<file path="src/rtl/clk_period_meter.sv">
// clk_period_meter: measures period and high time of a slow signal
// in i_CLK cycles, with timeout and lock indication.
//   i_CLK     system clock, rising edge
//   i_RST     synchronous active-high reset
//   i_SIG     measured signal, may be asynchronous
//   o_VALID   one-cycle strobe, o_PERIOD/o_HIGH updated with it
//   o_PERIOD  cycles between the last two rising edges of i_SIG
//   o_HIGH    cycles i_SIG was high within that period
//   o_TIMEOUT one-cycle strobe, period counter saturated
//   o_LOCKED  high from first o_VALID until timeout or reset
module clk_period_meter #(
  parameter int WIDTH = 16
) (
  input  logic             i_CLK,
  input  logic             i_RST,
  input  logic             i_SIG,
  output logic             o_VALID,
  output logic [WIDTH-1:0] o_PERIOD,
  output logic [WIDTH-1:0] o_HIGH,
  output logic             o_TIMEOUT,
  output logic             o_LOCKED
);

  typedef enum logic [1:0] {
    IDLE,
    ARMED,
    MEASURE
  } state_e;

  localparam logic [WIDTH-1:0] CNT_MAX = {WIDTH{1'b1}};
  localparam logic [WIDTH-1:0] ONE = WIDTH'(1);

  logic             s1_q, s2_q, prev_q;
  logic [1:0]       warm_q;
  logic [1:0]       warm_d;
  state_e           state_q, state_d;
  logic [WIDTH-1:0] cnt_q, cnt_d;
  logic [WIDTH-1:0] hi_q, hi_d;
  logic [WIDTH-1:0] period_q, period_d;
  logic [WIDTH-1:0] high_q, high_d;
  logic             valid_q, valid_d;
  logic             tmo_q, tmo_d;
  logic             lock_q, lock_d;
  logic             rise;

  assign rise = s2_q & ~prev_q;

  // s2 only holds a real sample of i_SIG two cycles after reset;
  // before that its reset value must not be read as "low".
  assign warm_d = {warm_q[0], 1'b1};

  always_comb begin
    state_d  = state_q;
    cnt_d    = cnt_q;
    hi_d     = hi_q;
    period_d = period_q;
    high_d   = high_q;
    valid_d  = 1'b0;
    tmo_d    = 1'b0;
    lock_d   = lock_q;
    unique case (state_q)
      IDLE: begin
        if (warm_q[1] && !s2_q) begin
          state_d = ARMED;
        end
      end
      ARMED: begin
        if (rise) begin
          cnt_d   = ONE;
          hi_d    = ONE;
          state_d = MEASURE;
        end
      end
      MEASURE: begin
        if (rise) begin
          period_d = cnt_q;
          high_d   = hi_q;
          valid_d  = 1'b1;
          lock_d   = 1'b1;
          cnt_d    = ONE;
          hi_d     = ONE;
        end else if (cnt_q == CNT_MAX) begin
          tmo_d   = 1'b1;
          lock_d  = 1'b0;
          state_d = IDLE;
        end else begin
          cnt_d = cnt_q + ONE;
          hi_d  = hi_q + {{(WIDTH-1){1'b0}}, s2_q};
        end
      end
      default: begin
        state_d = IDLE;
      end
    endcase
  end

  always_ff @(posedge i_CLK) begin
    if (i_RST) begin
      s1_q     <= 1'b0;
      s2_q     <= 1'b0;
      prev_q   <= 1'b0;
      warm_q   <= 2'b00;
      state_q  <= IDLE;
      cnt_q    <= '0;
      hi_q     <= '0;
      period_q <= '0;
      high_q   <= '0;
      valid_q  <= 1'b0;
      tmo_q    <= 1'b0;
      lock_q   <= 1'b0;
    end else begin
      s1_q     <= i_SIG;
      s2_q     <= s1_q;
      prev_q   <= s2_q;
      warm_q   <= warm_d;
      state_q  <= state_d;
      cnt_q    <= cnt_d;
      hi_q     <= hi_d;
      period_q <= period_d;
      high_q   <= high_d;
      valid_q  <= valid_d;
      tmo_q    <= tmo_d;
      lock_q   <= lock_d;
    end
  end

  assign o_VALID   = valid_q;
  assign o_PERIOD  = period_q;
  assign o_HIGH    = high_q;
  assign o_TIMEOUT = tmo_q;
  assign o_LOCKED  = lock_q;

endmodule
</file>
<file path="config.mk">
export PLATFORM = ihp-sg13g2
export DESIGN_NAME = clk_period_meter
export DESIGN_NICKNAME = d
export VERILOG_FILES = /design/src/rtl/clk_period_meter.sv
export SDC_FILE = /design/constraint.sdc
export NUM_CORES = 1
export LEC_CHECK = 0
export BUFFER_PORTS_ARGS = -buffer_cell sg13g2_buf_2
export CORE_ASPECT_RATIO = 1.4
export CORE_MARGIN = 25
export CORE_UTILIZATION = 35
export DETAILED_ROUTE_END_ITERATION = 8
export PLACE_DENSITY = 0.63
export REMOVE_ABC_BUFFERS = 1
export SLEW_MARGIN = 10
export SYNTH_ARGS = -nofsm -noshare
export SYNTH_HDL_FRONTEND = slang
export SYNTH_SLANG_ARGS = --single-unit
</file>
<file path="constraint.sdc">
create_clock -name i_CLK -period 1.3 [get_ports i_CLK]
set_input_delay 0.13 -clock i_CLK [delete_from_list [all_inputs] [get_ports i_CLK]]
set_output_delay 0.13 -clock i_CLK [all_outputs]
set_load 0.005 [all_outputs]
</file>
# --- Word level (Yosys, flattened, before mapping) ---
# Cells that the tools add are included.
totals:
  register_bits: 74
  input_bits: 3
  output_inout_bits: 35
  word_cells: 54
classes:
  n_addsub: 2
  n_eq_ne: 8
  n_mux: 17
  bitwise: 3
  reduce_logical: 11
ops:
  columns: ["op", "count"]
  rows:
  - ["$mux 16", 5]
  - ["$pmux 16 s2", 2]
  - ["$add 16x1->16", 1]
  - ["$add 16x1->16 const B", 1]
  - ["$eq 16x16->1 const B", 1]
  - ["$mux 2", 4]
  - ["$ne 2x2->1 const B", 4]
  - ["$pmux 2 s3", 1]
  - ["$mux 1", 5]
  - ["$reduce_and 2->1", 2]
  - ["$reduce_and 4->1", 1]
  - ["$reduce_bool 2->1", 2]
  - ["$ne 3x3->1 const B", 1]
  - ["$reduce_and 3->1", 1]
  - ["$reduce_or 3->1", 1]
  - ["$eq 2x1->1 const B", 1]
  - ["$eq 2x2->1 const B", 1]
  - ["$logic_not 2->1", 1]
  - ["$not 1->1", 2]
  - ["$reduce_or 2->1", 1]
  - ["$and 1x1->1", 1]
  - ["$logic_and 1x1->1", 1]
  - ["$logic_not 1->1", 1]

# --- Longest topological paths before layout ---
# Gate-level depths: netlist of run 1.
depth:
  word_depth: 4
  depth_mapped: 8
  depth_no_buf: 5

# --- Least setup slack after synthesis of run 1 ---
# No wires, ideal clock.
synth_timing:
  path_kind: "reg-to-reg"
  startpoint: "register cnt_q[0]"
  endpoint: "register hi_q[8]"
  setup_time_ns: 0.121
  t_arrival_ns: 1.042
  required_ns: 1.179
  path_slack_ns: 0.137
  path_stages_with_launch: 9
  path_buffers: 3
  synth_period_minus_slack_ns: 1.163
  path_cell_list: "dfrbpq_1 > and4_1 > buf_8 > nand4_1 > a22oi_1 > buf_8 > buf_16 > o21ai_1 > nor2_1"
synth_via:
  elab_chain_cells: 3
synth_lines:
  columns: ["element", "line", "rtl"]
  rows:
  - ["start: declaration", "37", "logic [WIDTH-1:0] cnt_q, cnt_d;"]
  - ["start signal: assignment", "117", "cnt_q <= cnt_d;"]
  - ["$eq 16x16->1", "82", "end else if (cnt_q == CNT_MAX) begin"]
  - ["$ne 3x3->1 (no source line)", null, null]
  - ["$reduce_and 3->1 (no source line)", null, null]
  - ["end signal: assignment", "118", "hi_q <= hi_d;"]
  - ["end: declaration", "38", "logic [WIDTH-1:0] hi_q, hi_d;"]
# No other way between the ends.
# A chain may end at the register's enable or synchronous reset.

# --- Worst setup path after layout of run 1 ---
layout_timing:
  startpoint: "register cnt_q[15]"
  endpoint: "register hi_q[7]"
# Same word-level chain as after synthesis.

==> results.ini, run 1 <==
[floorplan]
well_tap_count = 0
initial_core_util_pct = 35.7
die-area_mm2 = 0.0349
io_pins = 38
die_x_um = 165
rows = 42
die_h_um = 211
core_area_mm2 = 0.0182

[logic_synthesis]
syn_area_mm2 = 0.00650
synth_cell_types = 34
synth_seq_cells = 74
synth_cells = 390
post_synth.cell_area_avg_um2 = 16.7
ys.flop_type = dfrbpq_1
yosysSeqAreaShare_pct = 55.8
yosys_warnings = 1

[pwr]
power.internal_mw = 4.98
power_frac_seq_pct = 53.3
power_density_mw_per_mm2 = 681
peakVddDrop_mv = 6.35
pwr-share-comb_pct = 1.9
switching_share_pct = 14.4
p_leak_nw = 648
power_frac_clock_pct = 44.8
switching_power_mw = 0.837

[routing]
wirelength_metal2_mm = 6.94
wl_per_cell_um = 21.0
wirelength_mm = 12.0
dr_wl_metal4_um = 280
drc = 0
dr.pass1.iters = 4
wl_metal3_mm = 4.77
viasPerCell = 5.52
drt_iter0_markers = 175
ant_nets = 0
via_count = 3151

[critical_path]
cp_max_fo = 7
max_stage_delay_ns = 0.20
crit_path_start = cnt_q[15]$_SDFFE_PP0P_
path_depth = 7
cp.arrival_ns = 1.42
path_buf_inv = 2
cp_data_required_time_ns = 1.46
worst_setup_path_start_kind = flip-flop
path_class = flip-flop to flip-flop
path_cells = and4_1, nand4_1, a22oi_1, buf_4, buf_8, o21ai_1, a21oi_1
r2r_cells = 7
r2r-start = cnt_q[15]$_SDFFE_PP0P_
critPathSlowestCell = dfrbpq_1
cp_top_family = simple AND/OR/NAND/NOR gates
cp-end-kind = flip-flop

[grt]
grt_pass1_wl_mm = 19.5
grt-ovfl-total = 0
antenna_found_initial = 0
grt_max_degree = 17
grt.total_usage_pct = 4.87
grt_pass1_vias = 3132

[cells_and_area]
drive_gt1_share_pct = 13.8
seqCellArea_mm2 = 0.00363
multi_input_area_mm2 = 0.00254
antenna_cells = 0
final_common_cell = tiehi
design_area_mm2 = 0.00855
final_cell_mix = 74 x tiehi, 73 x nand2_1, 72 x a21oi_1, 72 x dfrbpq_1, 55 x buf_1
final_net_count = 570
stdcell_count = 571
syn_to_final_growth_pct = 31.5
fillers = 1088

[timing]
max_freq_mhz = 799
fanout_violations = 1
fin_crit_ns = 1.25
finalCritPeriodShare_pct = 96.2
slew_headroom_pct = 88.6
setup_violations = 0
worst_hold_slack_ns = 0.257
tightest_slew_ns = 0.286
finalHoldViolations = 0
maxSlewViolCount = 0
fin_ws_ns = 0.0488
finClkSkew_ns = 0.00584

[placed_design]
post-place-ws_ns = 0.0603
place_area_mm2 = 0.00762
finalWeightedCongestion = 0.465
dp.cells = 537
dp_hpwl_mm = 9.23
port_buffers = 37

[clock_network]
ctsRootBufferMaster = buf_8
h-tree-depth = 4
cts_buffers = 17
path_clk_slew_ns = 0.03
cts.sinks = 74
clk_latency_ns = 0.29
tritoncts = built
clockBufferDepth = 2

[worst_hold_path]
hold-path-cell-count = 1
hold_path_class = flip-flop to flip-flop
worstHoldStart = s1_q$_SDFF_PP0_

[status]
status = finished, violations left
violations = max-fanout violations

[run]
drv_cap = 0

## through the flow
step	power [mW]	setup TNS, ns	util (%)
after floorplan	3.17	-8.69	-
after global placement	3.22	0	41.8
after CTS	5.85	0	46.2
after global routing	5.98	-0.108	47.0
after detailed placement	3.22	0	41.8
final	5.82	0	47.0
## kinds of logic after synthesis
kind of cell / synth area share [%]
flops: 55.8
mux: 0.279
xor+xnor: 0.447
other cells: 0.112
buf+inv: 5.19
simple gates: 21.8
compound gates: 16.4
## routing by layer
| metal | share of wire [%] | global-route usage (%) | vias up |
|---|---|---|---|
| Metal3 | 40 | 6.98 | 56 |
| Metal5 | 0 | 0 | - |
| Metal4 | 2.3 | 0 | 0 |
| Metal1 | - | - | 1695 |
| Metal2 | 58 | 13.1 | 1400 |
## synthesized netlist by cell type (6+ instances only)
library cell,n,area (um^2)
dfrbpq_1,74,3630
nand2_1,74,537
a21oi_1,72,653
o21ai_1,36,327
nor2_1,24,174
buf_1,17,123
inv_1,12,65.3
nand4_1,11,120
and2_1,9,81.6
and4_1,8,116
and3_1,6,76.2
## area by class of cell
class | instances | share of cell area [%]
clock buffers | 17 | 8.76
clock inverters | 6 | 0.382
inverters | 12 | 0.764
multi-input cells | 278 | 29.7
flip-flops and latches | 74 | 42.4
tie cells | 74 | 6.28
repair buffers | 110 | 11.6
## power by group through the flow
| stage | Clock, mW | Combinational [mW] | Sequential [mW] |
|---|---|---|---|
| finish | 2.61 | 0.111 | 3.10 |
| CTS | 2.65 | 0.100 | 3.10 |
| floorplan | 0 | 0.0481 | 3.13 |
| global placement | 0 | 0.0962 | 3.13 |
| detailed placement | 0 | 0.0981 | 3.13 |
| global route | 2.75 | 0.125 | 3.10 |
## worst register-to-register path, stage by stage (launching register included)
cell and delay [ns]:
dfrbpq_1 0.20, and4_1 0.19, nand4_1 0.17, a22oi_1 0.20
buf_4 0.16, buf_8 0.08, o21ai_1 0.07, a21oi_1 0.07
## what timing repair did
| action | CTS | global route |
|---|---|---|
| hold buffers | 1 | 1 |
| setup buffers | 0 | 9 |
| endpoints found under the setup margin | 0 | 25 |
| hold endpoints to repair | 1 | 1 |
| resized for setup | 0 | 9 |
## state kept, by name, indices dropped and copies added (netlist names)
register   flops
o_HIGH        16
cnt_q         16
hi_q          16
o_LOCKED       1
s2_q           1
o_VALID        1
o_PERIOD      16
warm_q         2
prev_q         1
o_TIMEOUT      1
state_q        2
s1_q           1
## worst paths after layout
path,endpoint,slack (ns)
worst min-delay path,s2_q$_SDFF_PP0_,0.26
worst min register to register,s2_q$_SDFF_PP0_,0.26
worst max register to register,hi_q[7]$_SDFFE_PP0P_,0.05
worst max-delay path,hi_q[7]$_SDFFE_PP0P_,0.05
No activity file was read; power rests on OpenSTA's default activity.
==> inputs of run 2 (changes only) <==
Settings changed: CORE_UTILIZATION 35 to 25, PLACE_DENSITY 0.63 to 0.51, SLEW_MARGIN 10 to 20.
==> results.ini, run 2 (same netlist as run 1, synthesis figures left out) <==
[critical_path]
cp_max_fo = 7  ; unchanged
worst_setup_path_start_kind = flip-flop  ; unchanged
critPathSlowestCell = dfrbpq_1  ; unchanged
path_cells = and4_1, nand4_1, a22oi_1, buf_8, buf_1, o21ai_1, a21oi_1  ; was and4_1, nand4_1, a22oi_1, buf_4, buf_8, o21ai_1, a21oi_1
r2r_setup_slack_ns = 0.07  ; was 0.05 ns
cp.arrival_ns = 1.40  ; was 1.42 ns
max_stage_delay_ns = 0.19  ; was 0.20 ns
cp_data_required_time_ns = 1.47  ; was 1.46 ns
path_class = flip-flop to flip-flop  ; unchanged
cp-end-kind = flip-flop  ; unchanged

[cells_and_area]
final_net_count = 566  ; was 570
syn_to_final_growth_pct = 31.2  ; was 31.5%
final_cell_mix = 74 x nand2_1, 74 x tiehi, 72 x a21oi_1  ; was 74 x tiehi, 73 x nand2_1, 72 x a21oi_1, 72 x dfrbpq_1, 55 x buf_1
drive_gt1_share_pct = 14.1  ; was 13.8%
antenna_cells = 0  ; unchanged
multi_input_area_mm2 = 0.00253  ; was 0.00254 mm^2
fillers = 1714  ; was 1,088
seqCellArea_mm2 = 0.00363  ; about the same
stdcell_count = 567  ; was 571
design_area_mm2 = 0.00853  ; was 0.00855 mm^2

[timing]
finalHoldViolations = 0  ; unchanged
maxSlewViolCount = 0  ; unchanged
fanout_violations = 1  ; unchanged
fin_crit_ns = 1.23  ; was 1.25 ns
max_freq_mhz = 813  ; was 799 MHz
tightest_slew_ns = 0.283  ; was 0.286 ns
grt_setup_unrepaired = true
slew_headroom_pct = 88.7  ; was 88.6%
finClkSkew_ns = 0.00559  ; was 0.00584 ns
finalCritPeriodShare_pct = 94.6  ; was 96.2%
setup_violations = 0  ; unchanged

[worst_hold_path]
hold_path_class = primary input to flip-flop  ; was flip-flop to flip-flop

[floorplan]
die_x_um = 186  ; was 165 um
io_pins = 38  ; unchanged
die_h_um = 241  ; was 211 um
core_area_mm2 = 0.0257  ; was 0.0182 mm^2
well_tap_count = 0  ; unchanged
initial_core_util_pct = 25.3  ; was 35.7%
die-area_mm2 = 0.0449  ; was 0.0349 mm^2
rows = 50  ; was 42

[routing]
wirelength_metal2_mm = 7.08  ; was 6.94 mm
viasPerCell = 5.38  ; was 5.52
via_count = 3052  ; was 3,151
dr_wl_metal4_um = 293  ; was 280 um
wirelength_mm = 12.4  ; was 12.0 mm
ant_nets = 0  ; unchanged
wl_per_cell_um = 22.0  ; was 21.0 um
drc = 0  ; unchanged
drt_iter0_markers = 126  ; was 175
wl_metal3_mm = 5.08  ; was 4.77 mm
dr.pass1.iters = 4  ; unchanged

[grt]
antenna_found_initial = 0  ; unchanged
grt_pass1_wl_mm = 19.6  ; was 19.5 mm
grt_max_degree = 17  ; unchanged
grt_pass1_vias = 3082  ; was 3,132
grt.total_usage_pct = 3.91  ; was 4.87%
grt-ovfl-total = 0  ; unchanged

[clock_network]
clk_latency_ns = 0.30  ; was 0.29 ns
cts.sinks = 74  ; unchanged
path_clk_slew_ns = 0.03  ; about the same
clockBufferDepth = 2  ; unchanged
tritoncts = built  ; unchanged
cts_buffers = 17  ; unchanged
ctsRootBufferMaster = buf_8  ; unchanged
h-tree-depth = 4  ; unchanged

[placed_design]
dp.cells = 539  ; was 537
port_buffers = 37  ; unchanged
finalWeightedCongestion = 0.457  ; was 0.465
place_area_mm2 = 0.00769  ; was 0.00762 mm^2
dp_hpwl_mm = 9.68  ; was 9.23 mm

[pwr]
p_leak_nw = 1110  ; was 648 nW
power_density_mw_per_mm2 = 684  ; was 681 mW/mm^2
peakVddDrop_mv = 8.07  ; was 6.35 mV

[status]
violations = max-fanout violations  ; unchanged
status = finished, violations left  ; unchanged

[run]
drv_cap = 0  ; unchanged

run 2: routing by layer:
metal | GRT usage (%) | vias to the layer above | part of all wire, %
Metal1 | - | 1686 | -
Metal2 | 10.3 | 1309 | 57
Metal3 | 5.68 | 57 | 41
Metal4 | 0.109 | 0 | 2.4
Metal5 | 0 | - | 0
run 2: metrics by stage:
step           setup WS (ns)  TNS (ns)  total power [mW]  hold slack, ns  util (%)
2_1_floorplan         -0.343     -8.69              3.17           0.183         -
3_5_place_dp          0.0509         0              3.23           0.249      30.0
6_report              0.0699         0              5.84           0.159      33.2
5_1_grt              -0.0156   -0.0497              6.01           0.178      33.2
3_3_place_gp          0.0283         0              3.23           0.250      30.0
4_1_cts               0.0404         0              5.89           0.156      33.1
run 2: worst max-delay path: cells and delay by family (launching register included):
kind | cells | cell delay (ns)
and+or+nand+nor | 2 | 0.35
AOI/OAI and AO/OA | 3 | 0.33
buffers and inverters | 2 | 0.23
DFF | 1 | 0.19
run 2: repair_timing:
item | in CTS | in global routing
hold buffers | 1 | 0
gates resized for setup | 0 | 6
hold endpoints to repair | 1 | 0
setup endpoints to repair | 0 | 32
setup buffers | 0 | 4
run 2: final timing paths:
check	start	endpoint	depth (start not counted)
setup / recovery	cnt_q[15]$_SDFFE_PP0P_	hi_q[12]$_SDFFE_PP0P_	7
hold / removal	i_RST	o_HIGH[13]$_SDFFE_PP0P_	3
setup reg to reg	cnt_q[15]$_SDFFE_PP0P_	hi_q[12]$_SDFFE_PP0P_	7
hold reg to reg	s1_q$_SDFF_PP0_	s2_q$_SDFF_PP0_	1
run 2: cell type report:
class / instances / area share (%)
clock buffer: 17 / 8.78
multi-input combinational: 278 / 29.7
clock inverter: 6 / 0.383
timing repair buffer: 106 / 11.5
tie: 74 / 6.30
inverter: 12 / 0.766
sequential: 74 / 42.6
run 2: power breakdown:
part	switching, mW	internal, mW
clock network	0.773	1.85
logic	0.0761	0.0327
registers	0.00394	3.10
total	0.853	4.98
